## src/rtl/vga_timing_drv.sv

```systemverilog
// 800x600@72 raster timing with a two-stage coordinate/colour pipeline.
// Optional VGA_TEST_PATTERN_EN replaces vga_data with eight colour bars.
module vga_timing_drv #(
  parameter int H_SYNC   = 120,
  parameter int H_BACK   = 64,
  parameter int H_ACTIVE = 800,
  parameter int H_FRONT  = 56,
  parameter int V_SYNC   = 6,
  parameter int V_BACK   = 23,
  parameter int V_ACTIVE = 600,
  parameter int V_FRONT  = 37,
  parameter bit SYNC_POL = 1'b1
) (
  input  logic       clk,
  input  logic       rst_n,
  input  logic [7:0] vga_data,
  output logic [9:0] vga_xide,
  output logic [9:0] vga_yide,
  output logic       vga_de,
  output logic       vga_hs,
  output logic       vga_vs,
  output logic [7:0] vga_rgb,
  output logic       frame_tick
);

  localparam int H_TOTAL = H_SYNC + H_BACK + H_ACTIVE + H_FRONT;
  localparam int V_TOTAL = V_SYNC + V_BACK + V_ACTIVE + V_FRONT;

  localparam logic [10:0] H_LAST = 11'(H_TOTAL - 1);
  localparam logic [10:0] V_LAST = 11'(V_TOTAL - 1);
  localparam logic [10:0] H_SE   = 11'(H_SYNC);
  localparam logic [10:0] H_AS   = 11'(H_SYNC + H_BACK);
  localparam logic [10:0] H_AE   = 11'(H_SYNC + H_BACK + H_ACTIVE);
  localparam logic [10:0] V_SE   = 11'(V_SYNC);
  localparam logic [10:0] V_AS   = 11'(V_SYNC + V_BACK);
  localparam logic [10:0] V_AE   = 11'(V_SYNC + V_BACK + V_ACTIVE);

  logic [10:0] h_q, h_d;
  logic [10:0] v_q, v_d;

  logic        hs0, vs0, de0, tick0;
  logic [10:0] xsub, ysub;

  logic [9:0]  x1_q, x1_d;
  logic [9:0]  y1_q, y1_d;
  logic        de1_q, hs1_q, vs1_q, tick1_q;

  logic [7:0]  pix_src;
  logic [7:0]  rgb_q, rgb_d;
  logic        de2_q, hs2_q, vs2_q, tick2_q;
  logic        hs2_d, vs2_d;

  always_comb begin
    h_d = h_q + 11'd1;
    v_d = v_q;
    if (h_q == H_LAST) begin
      h_d = '0;
      v_d = (v_q == V_LAST) ? '0 : v_q + 11'd1;
    end
  end

  always_comb begin
    hs0   = (h_q < H_SE);
    vs0   = (v_q < V_SE);
    de0   = (h_q >= H_AS) && (h_q < H_AE) &&
            (v_q >= V_AS) && (v_q < V_AE);
    tick0 = (h_q == '0) && (v_q == '0);
    xsub  = h_q - H_AS;
    ysub  = v_q - V_AS;
    x1_d  = de0 ? xsub[9:0] : '0;
    y1_d  = de0 ? ysub[9:0] : '0;
  end

`ifdef VGA_TEST_PATTERN_EN
  // Bars are 100 px wide: FF FC 1F 1C E3 E0 03 00.
  function automatic logic [7:0] bar_rgb(input logic [9:0] x);
    logic [7:0] c;
    c = 8'h00;
    if (x < 10'd100)      c = 8'hFF;
    else if (x < 10'd200) c = 8'hFC;
    else if (x < 10'd300) c = 8'h1F;
    else if (x < 10'd400) c = 8'h1C;
    else if (x < 10'd500) c = 8'hE3;
    else if (x < 10'd600) c = 8'hE0;
    else if (x < 10'd700) c = 8'h03;
    return c;
  endfunction

  assign pix_src = bar_rgb(x1_q);
`else
  assign pix_src = vga_data;
`endif

  always_comb begin
    rgb_d = de1_q ? pix_src : 8'h00;
    hs2_d = hs1_q ? SYNC_POL : ~SYNC_POL;
    vs2_d = vs1_q ? SYNC_POL : ~SYNC_POL;
  end

  always_ff @(posedge clk or negedge rst_n) begin
    if (!rst_n) begin
      h_q     <= '0;
      v_q     <= '0;
      x1_q    <= '0;
      y1_q    <= '0;
      de1_q   <= 1'b0;
      hs1_q   <= 1'b0;
      vs1_q   <= 1'b0;
      tick1_q <= 1'b0;
      rgb_q   <= '0;
      de2_q   <= 1'b0;
      hs2_q   <= ~SYNC_POL;
      vs2_q   <= ~SYNC_POL;
      tick2_q <= 1'b0;
    end else begin
      h_q     <= h_d;
      v_q     <= v_d;
      x1_q    <= x1_d;
      y1_q    <= y1_d;
      de1_q   <= de0;
      hs1_q   <= hs0;
      vs1_q   <= vs0;
      tick1_q <= tick0;
      rgb_q   <= rgb_d;
      de2_q   <= de1_q;
      hs2_q   <= hs2_d;
      vs2_q   <= vs2_d;
      tick2_q <= tick1_q;
    end
  end

  assign vga_xide   = x1_q;
  assign vga_yide   = y1_q;
  assign vga_de     = de2_q;
  assign vga_hs     = hs2_q;
  assign vga_vs     = vs2_q;
  assign vga_rgb    = rgb_q;
  assign frame_tick = tick2_q;

endmodule

```

## config.mk

```make
export PLATFORM = ihp-sg13g2
export DESIGN_NAME = vga_timing_drv
export DESIGN_NICKNAME = d
export VERILOG_FILES = /design/src/rtl/vga_timing_drv.sv
export SDC_FILE = /design/constraint.sdc
export NUM_CORES = 1
export LEC_CHECK = 0
export BUFFER_PORTS_ARGS = -buffer_cell sg13g2_buf_2
export CAP_MARGIN = 20
export CORE_MARGIN = 24
export CORE_UTILIZATION = 60
export DETAILED_ROUTE_END_ITERATION = 8
export PLACE_DENSITY = 0.86
export SLEW_MARGIN = 20
export SYNTH_ARGS = -nofsm -noshare
export SYNTH_HDL_FRONTEND = slang
export SYNTH_SLANG_ARGS = --single-unit
```

## constraint.sdc

```tcl
create_clock -name clk -period 3.7 [get_ports clk]
set_input_delay 0.37 -clock clk [delete_from_list [all_inputs] [get_ports clk]]
set_output_delay 0.37 -clock clk [all_outputs]
set_load 0.02 [all_outputs]
```

==> metrics.txt, run 1 <==
post-synth top area cell=dfrbpq_1; largest net degree at the start of global routing=17; Arrival @ worst endpoint=1740 ps; Slew Viols, Final=0; mapped cell area=4710 um^2; GPL Wtd Cong=0.517; hold buffer count at cts=0; Std-Cell Rows=22; HP Class=in2reg; first-pass GRT wire length=13000 um; CP Class=reg2reg; Total Routing Usage GR=6.47%; CTS clock-pin slew for the worst setup and hold paths=30 ps; vias in the first global route=1951; top_reg_cell synth=dfrbpq_1; xor/xnor share of the synthesized area=8.33%; Fillers=281; placed cell area=5130 um^2; post-layout utilization of the core=75.6%; total gr overflow=0; CTS sink count=58; die span in y=137 um; Die Footprint=18700 um^2; multi-input logic area=1700 um^2; Syn Inst Count=242; Hold Vio Cnt, Final=0; H-tree depth=4; violated checks=fanout limit; crit path capture type=flip-flop; post-synthesis sequential area ratio=60.4%; crit path launch type=flip-flop; max cap viols=0; measured slew at the worst slew-check pin=371 ps; vias post-DR=2067; Avg WL per Cell=27.2 um; Mapped Nets=252; WL final=8600 um; via/cell ratio=6.54; post-CTS sizing=0; Clock Latency Late Sink=330 ps; Synth-to-Final Area Change=18.0%; HPWL Detailed=6290 um; nets=322; unrepaired setup endpoints after global routing=no; FMAX=634 MHz; post-synthesis compound-gate area fraction=3.35%; Iter 0 DRT Violations=170; drt pass-1 iters=4; outcome=finished, violations left; register bit total from synthesis=58; YS warnings=1; Worst Skew=4.17 ps; Slew HR=85.2%; # Taps=0; layout cell share with drive strength beyond 1=19.0%; setup bufs post-CTS=0; initial antenna violation count=0; fin crit share=42.6%; total CTS buffers=17; most instantiated library cell after synthesis=dfrbpq_1; port bufs=41; mux contribution to synthesized area=0.386%; VDD IR max=1.80 mV; CP Max Fanout=8; CTS tree=done; ANT cells=0; clock buffer depth=2; post-synthesis simple-gate area fraction=24.0%; syn avg cell area=19.4 um^2; clock period minus worst slack=1580 ps; Post-Route Setup TNS=0 ps; top cells by count, synth=dfrbpq_1, nor4_1, nand2_1, xnor2_1, and2_1; LEAKAGE=155 nW; post-route cell area=5550 um^2; Setup violations, final=0; largest family of logic cells by synthesized area=simple AND/OR/NAND/NOR gates; top post-synthesis cells by area=dfrbpq_1, xnor2_1, nor4_1; Starting Density=64.1%; CORE AREA=7340 um^2; Storage cell area=2840 um^2; Cell variety after synth=27; post-route ant nets=0; DRC=0; area share of the largest cell type after synthesis=60.4%; Cell Pwr Density=244 nW/um^2; io pins=42; root buffer cell=buf_4; pins over their fanout limit=1; worst path required time=3860 ps; Die W=137 um
layout make-up:
cell class / instances / area share [%]
flip-flops and latches: 58 / 51.2
clock buffers: 17 / 7.06
repair buffers: 64 / 9.71
inverters: 9 / 0.882
multi-input cells: 162 / 30.6
clock inverters: 6 / 0.588
cell families (layout without fill, tap and decap cells):
| group | Yosys count | in the layout |
|---|---|---|
| compound gates | 16 | 16 |
| xor+xnor | 27 | 27 |
| buf+inv | 22 | 96 |
| flops | 58 | 58 |
| mux | 1 | 1 |
| simple gates | 118 | 118 |
sequential cells by signal (all words and copies together), names as in the netlist:
name	flops
vga_rgb	8
h_q	11
de1_q	1
tick1_q	1
v_q	11
frame_tick	1
vs1_q	1
vga_hs	1
vga_yide	10
vga_vs	1
vga_xide	10
hs1_q	1
vga_de	1
stage by stage:
step                setup slack [ps]  hold WS [ps]  total power, mW  std cells
floorplan                       2460           184            0.846        242
global placement                2220           184            0.857        293
detailed placement              2170           184            0.858        293
CTS                             2130           182             1.36        316
global route                    2010           160             1.39        316
finish                          2120           193             1.36        316
power breakdown:
group | internal, mW | switching (mW)
registers | 0.837 | 0
clock network | 0.330 | 0.178
logic | 0.00364 | 0.00882
final timing paths:
kind | from | endpoint | slack, ps | cells past startpoint
worst max-delay path | v_q[3] | vga_xide[4] | 2120 | 7
worst min-delay path | vga_data[6] | vga_rgb[6] | 190 | 2
worst max register to register | v_q[3] | vga_xide[4] | 2120 | 7
worst min register to register | tick1_q | frame_tick | 190 | 0
max in group asynchronous | rst_n | de1_q | 2730 | 4
min in group asynchronous | rst_n | v_q[9] | 250 | 1
worst max-delay path: stages, from the launching register on:
cell and delay (ps):
dfrbpq_1 190, buf_1 140, and2_1 120, a221oi_1 210, o21ai_1 200, buf_1 170, buf_1 170, nor4_1 210
per-layer routing:
layer,GRT usage (%),vias up,part of all wire [%],wire length (um)
Metal5,0,-,0,0
Metal4,0.277,0,4.7,407
Metal3,9.38,69,43,3680
Metal1,-,1038,-,-
Metal2,17.2,960,52,4510
cells in the final DEF (no fill, tap or decap), drive strengths merged, types with 2 or more instances in the layout:
cell	instances
nor2	12
nor4	26
dfrbpq	58
nor2b	2
nand2b	6
and2	16
or2	3
and3	5
nand4	5
a22oi	4
buf	81
xor2	8
xnor2	19
nor3	7
or3	2
o21ai	7
inv	15
nand2	19
and4	3
nand3	11
a21oi	4
Power figures use the tool's default switching activity.
==> run 2: changes to the inputs <==
--- a/config.mk
+++ b/config.mk
@@ -8,9 +8,9 @@
 export BUFFER_PORTS_ARGS = -buffer_cell sg13g2_buf_2
 export CAP_MARGIN = 20
 export CORE_MARGIN = 24
-export CORE_UTILIZATION = 60
+export CORE_UTILIZATION = 50
 export DETAILED_ROUTE_END_ITERATION = 8
-export PLACE_DENSITY = 0.86
+export PLACE_DENSITY = 0.77
 export SLEW_MARGIN = 20
 export SYNTH_ARGS = -nofsm -noshare
 export SYNTH_HDL_FRONTEND = slang
==> constraint.sdc (replaced) <==
create_clock -name clk -period 1.4 [get_ports clk]
set_input_delay 0.14 -clock clk [delete_from_list [all_inputs] [get_ports clk]]
set_output_delay 0.14 -clock clk [all_outputs]
set_load 0.02 [all_outputs]
==> run 2 against run 1 <==
Against the previous run:
- utilization is 13 points lower
- largest power group unchanged
- sequential power grew to 2.6 times the previous value
- non-clock buffer count is 16 higher
- critical endpoint is now vga_yide[5]
- wire length is 2.4% higher
- critical path depth is 2 lower
- largest cell class unchanged
- die area is 13% higher
- first-iteration DRC count is 33% lower
- the run still ends with fanout limit unresolved
==> metrics.txt, run 2 (synthesis results as in run 1) <==
outcome=finished, violations left; violated checks=fanout limit; Starting Density=51.4%; FMAX=750 MHz; nets=338; switching share of power=14.0%; Metal4 Usage GRT=0%; WL final=8810 um; pins over their fanout limit=1; Psw=0.508 mW; clock buffer depth=2; Top delay family on crit path=simple AND/OR/NAND/NOR gates; H-tree depth=4; CP max-delay cell=dfrbpq_1; total power draw=3.62 mW; drt pass-1 iters=4; ANT cells=0; sequential power share=61.2%; vias post-DR=2055; Metal3 Track Usage GR=8.74%; commonest non-fill, non-tap cells in the layout=dfrbpq_1, buf_2, buf_1; largest net degree at the start of global routing=17; total gr overflow=0; hold path endpoint=frame_tick; CTS clock-pin slew for the worst setup and hold paths=30 ps; Cell Pwr Density=628 nW/um^2; post-layout utilization of the core=62.9%; Die W=145 um; worst path required time=1560 ps; unrepaired setup endpoints after global routing=no; GR peak layer=Metal2; Slew Viols, Final=0; CORE AREA=9160 um^2; measured slew at the worst slew-check pin=293 ps; WHS Path Cells=0; internal cell power=3.11 mW; CP bufs+invs=1; layout cell share with drive strength beyond 1=19.6%; max incr delay on CP=240 ps; Largest regs=h_q: 11 flops, v_q: 11 flops; Iter 0 DRT Violations=114; CP Max Fanout=7; io pins=42; # Taps=0; HPWL Detailed=5880 um; initial antenna violation count=0; Die Footprint=21000 um^2; LEAKAGE=257 nW; CTS sink count=58; total CTS buffers=17; clock period minus worst slack=1330 ps; Hold Vio Cnt, Final=0; fin crit share=95.3%; reg2reg path depth=5; GPL Wtd Cong=0.556; vias in the first global route=2160; Worst Skew=4.01 ps; crit path capture type=flip-flop; Metal2 Use GR=15.1%; Worst Hold Slack=194 ps; RR Endpoint=vga_yide[5]; root buffer cell=buf_4; port bufs=41; max cap viols=0; Clock Latency Late Sink=330 ps; via/cell ratio=6.19; DRC=0; first-pass GRT wire length=13700 um; Slew HR=88.3%; most common cell after layout, fill and taps aside=dfrbpq_1; worst path cell trace=or2_1 -> a221oi_1 -> o21ai_1 -> buf_1 -> nor4_1; Critical R2R Launch=v_q[8]; FF-to-FF setup slack=70 ps; Total Routing Usage GR=5.77%; die span in y=145 um; Avg WL per Cell=26.5 um; Post-Route Setup TNS=0 ps; HP Class=reg2reg; Arrival @ worst endpoint=1500 ps; Synth-to-Final Area Change=22.4%; Logic pwr share=1.4%; Setup violations, final=0; CTS tree=done; startpoint of the worst hold path=tick1_q; CP Class=reg2reg; Std-Cell Rows=25; post-route ant nets=0; crit path launch type=flip-flop; VDD IR max=6.55 mV; clock power share=37.4%
==> run 2: changes by cell type in the layout (fill, tap and decap cells not counted), sizes merged <==
cell / before / now
dlygate4sd3: 0 / 9
buf: 81 / 88
==> run 2: worst max-delay path by stage <==
stage	start	to	slack, ps	cells after the start
after floorplan	h_q[3]	v_q[10]	160	5
final	v_q[8]	vga_yide[5]	70	5
after CTS	v_q[8]	vga_xide[9]	50	5
after global placement	v_q[8]	vga_xide[9]	90	5
after detailed placement	v_q[8]	vga_xide[9]	70	5
after global routing	v_q[8]	vga_yide[5]	2	5
==> run 2: metrics by stage <==
stage	instances	worst slack, ps	instance area (um^2)
finish	332	66.2	5760
CTS	330	51.9	5730
floorplan	242	161	4710
global route	332	1.64	5760
detailed placement	299	65.8	5180
global placement	299	92.5	5180
==> run 2: power by group through the flow <==
stage	registers [mW]	logic, mW	clock network [mW]
2_1_floorplan	2.24	0.0000231	0
3_3_place_gp	2.23	0.0343	0
3_5_place_dp	2.23	0.0351	0
4_1_cts	2.21	0.0491	1.37
5_1_grt	2.21	0.0563	1.45
6_report	2.21	0.0517	1.35
==> run 2: layer usage <==
layer / wire [um] / share of wire [%]
Metal5: 0 / 0
Metal3: 3820 / 43
Metal2: 4870 / 55
Metal4: 118 / 1.3
==> run 2: cell type report <==
| cell class | count | area [um^2] |
|---|---|---|
| fillers | 429 | 3400 |
| flip-flops and latches | 58 | 2840 |
| multi-input cells | 162 | 1700 |
| repair buffers | 80 | 744 |
| clock buffers | 17 | 392 |
| inverters | 9 | 49.0 |
| clock inverters | 6 | 32.7 |
==> run 2: repair_timing <==
action                                  CTS  global route
endpoints found under the setup margin    0             7
hold buffers                              8             1
gates resized for setup                   0             2
setup buffers                             0             1
endpoints found under the hold margin     8             3
==> run 3: changes to the inputs <==
--- a/config.mk
+++ b/config.mk
@@ -8,9 +8,10 @@
 export BUFFER_PORTS_ARGS = -buffer_cell sg13g2_buf_2
 export CAP_MARGIN = 20
 export CORE_MARGIN = 24
-export CORE_UTILIZATION = 50
+export CORE_UTILIZATION = 56
+export CTS_CLUSTER_DIAMETER = 80
 export DETAILED_ROUTE_END_ITERATION = 8
-export PLACE_DENSITY = 0.77
+export PLACE_DENSITY = 0.81
 export SLEW_MARGIN = 20
 export SYNTH_ARGS = -nofsm -noshare
 export SYNTH_HDL_FRONTEND = slang
==> constraint.sdc (replaced) <==
create_clock -name clk -period 1.3 [get_ports clk]
set_input_delay 0.13 -clock clk [delete_from_list [all_inputs] [get_ports clk]]
set_output_delay 0.13 -clock clk [all_outputs]
set_load 0.02 [all_outputs]
==> run 3 against run 2 <==
Against the previous run:
- the flow still finishes with violations (fanout limit)
- sequential cell count unchanged
- worst setup slack improved by 30 ps
- cell count rose by 1.8%
- clock-buffer cell count unchanged
- sequential share of layout area down 0.72 points
- largest cell class unchanged
- via count is 8.7% higher
- worst hold slack got worse by 160 ps
- maximum frequency up 11%
- highest routed layer unchanged
==> metrics.txt, run 3 (synthesis results as in run 1) <==
worst path cell trace=nor4_2 -> nand2b_1 -> o21ai_1 -> buf_2 -> nor3_1; root buffer cell=buf_4; CP max-delay cell=dfrbpq_1; most common cell after layout, fill and taps aside=dfrbpq_1; ANT cells=0; Hold Vio Cnt, Final=0; Metal2 wire length=5260 um; CTS sink count=58; WL final=9750 um; CTS tree=done; CP Class=reg2reg; unrepaired setup endpoints after global routing=no; drt pass-1 iters=4; DRC=0; clock buffer depth=2; clock period minus worst slack=1200 ps; largest net degree at the start of global routing=17; first-pass GRT wire length=15000 um; Metal4 routed WL=409 um; measured slew at the worst slew-check pin=300 ps; violated checks=fanout limit; Metal3 WL=4080 um; max incr delay on CP=240 ps; vias post-DR=2233; worst path required time=1500 ps; Cell Pwr Density=669 nW/um^2; Avg WL per Cell=28.8 um; Setup violations, final=0; Fillers=304; HPWL Detailed=6210 um; outcome=finished, violations left; Arrival @ worst endpoint=1410 ps; LEAKAGE=178 nW; # Taps=0; VDD IR max=6.41 mV; Slew HR=88.1%; Clock Latency Late Sink=330 ps; vias in the first global route=2223; Largest regs=h_q: 11 flops, v_q: 11 flops; highest metal used=Metal4; total gr overflow=0; commonest non-fill, non-tap cells in the layout=dfrbpq_1, buf_2, buf_1; Iter 0 DRT Violations=141; die span in y=140 um; total CTS buffers=17; fin crit share=92.6%; Total Routing Usage GR=7.11%; post-route ant nets=0; GPL Wtd Cong=0.550; Worst Skew=10.3 ps; CP Max Fanout=8; Die W=140 um; Die Footprint=19500 um^2; crit path launch type=flip-flop; Post-Route Setup TNS=0 ps; CTS clock-pin slew for the worst setup and hold paths=30 ps; FMAX=831 MHz; initial antenna violation count=0; Slew Viols, Final=0; port bufs=41; H-tree depth=4; Synth-to-Final Area Change=24.2%; max cap viols=0; pins over their fanout limit=1; crit path capture type=flip-flop; Starting Density=59.4%; HP Class=in2async; via/cell ratio=6.61; layout cell share with drive strength beyond 1=20.7%; Std-Cell Rows=23; io pins=42; CORE AREA=7930 um^2; Worst Hold Slack=34.7 ps; nets=344
## run 3: cell count changes in the layout (fill, tap and decap cells not counted), sizes merged
cell,change
buf,+7
dlygate4sd3,-1
## run 3: repair_timing
item / CTS / global route
endpoints found under the hold margin: 8 / 0
gates resized for setup: 0 / 8
hold buffers: 8 / 0
setup buffers: 0 / 1
endpoints found under the setup margin: 0 / 16
## run 3: metal layers
metal   track usage [%]  vias to the layer above
Metal5                0                        -
Metal4            0.142                        0
Metal3             10.2                       84
Metal2             19.2                     1072
Metal1                -                     1077
## run 3: path summary, 6_finish.rpt
path,slack (ps),endpoint,start,cells after the start
worst min-delay path,30,h_q[6],rst_n,1
min in group clk,190,vga_vs,vs1_q,0
worst min register to register,190,vga_vs,vs1_q,0
worst max-delay path,100,vga_xide[5],v_q[9],5
worst max register to register,100,vga_xide[5],v_q[9],5
max in group asynchronous,840,vga_rgb[0],rst_n,3
## run 3: report_power, final
| group | total (mW) | internal, mW | switching (mW) |
|---|---|---|---|
| combinational | 0.0539 | 0.0251 | 0.0288 |
| clock | 1.47 | 0.939 | 0.535 |
| sequential | 2.38 | 2.38 | 0 |
## run 3: critical path, delay by kind of cell (launching register included)
kind	cells	cell delay, ps
AO/OA/AOI/OAI	1	210
buffers and inverters	1	180
AND/OR/NAND/NOR	3	440
flip-flops	1	240
## run 3: final cells by class
type | instances | area [um^2] | area share [%]
inverters | 9 | 49.0 | 0.838
repair buffers | 86 | 789 | 13.5
clock inverters | 6 | 32.7 | 0.559
flip-flops and latches | 58 | 2840 | 48.6
clock buffers | 17 | 392 | 6.70
multi-input cells | 162 | 1740 | 29.8
## run 3: through the flow
| step | utilization, % | cells | power [mW] | setup WS [ps] | cell area [um^2] |
|---|---|---|---|---|---|
| floorplan | - | 242 | 2.41 | 60.9 | 4710 |
| global placement | 66.0 | 306 | 2.44 | 149 | 5240 |
| detailed placement | 66.0 | 306 | 2.44 | 95.9 | 5240 |
| CTS | 73.0 | 337 | 3.90 | 50.4 | 5790 |
| global route | 73.7 | 338 | 4.02 | 18.7 | 5850 |
| finish | 73.7 | 338 | 3.91 | 96.5 | 5850 |
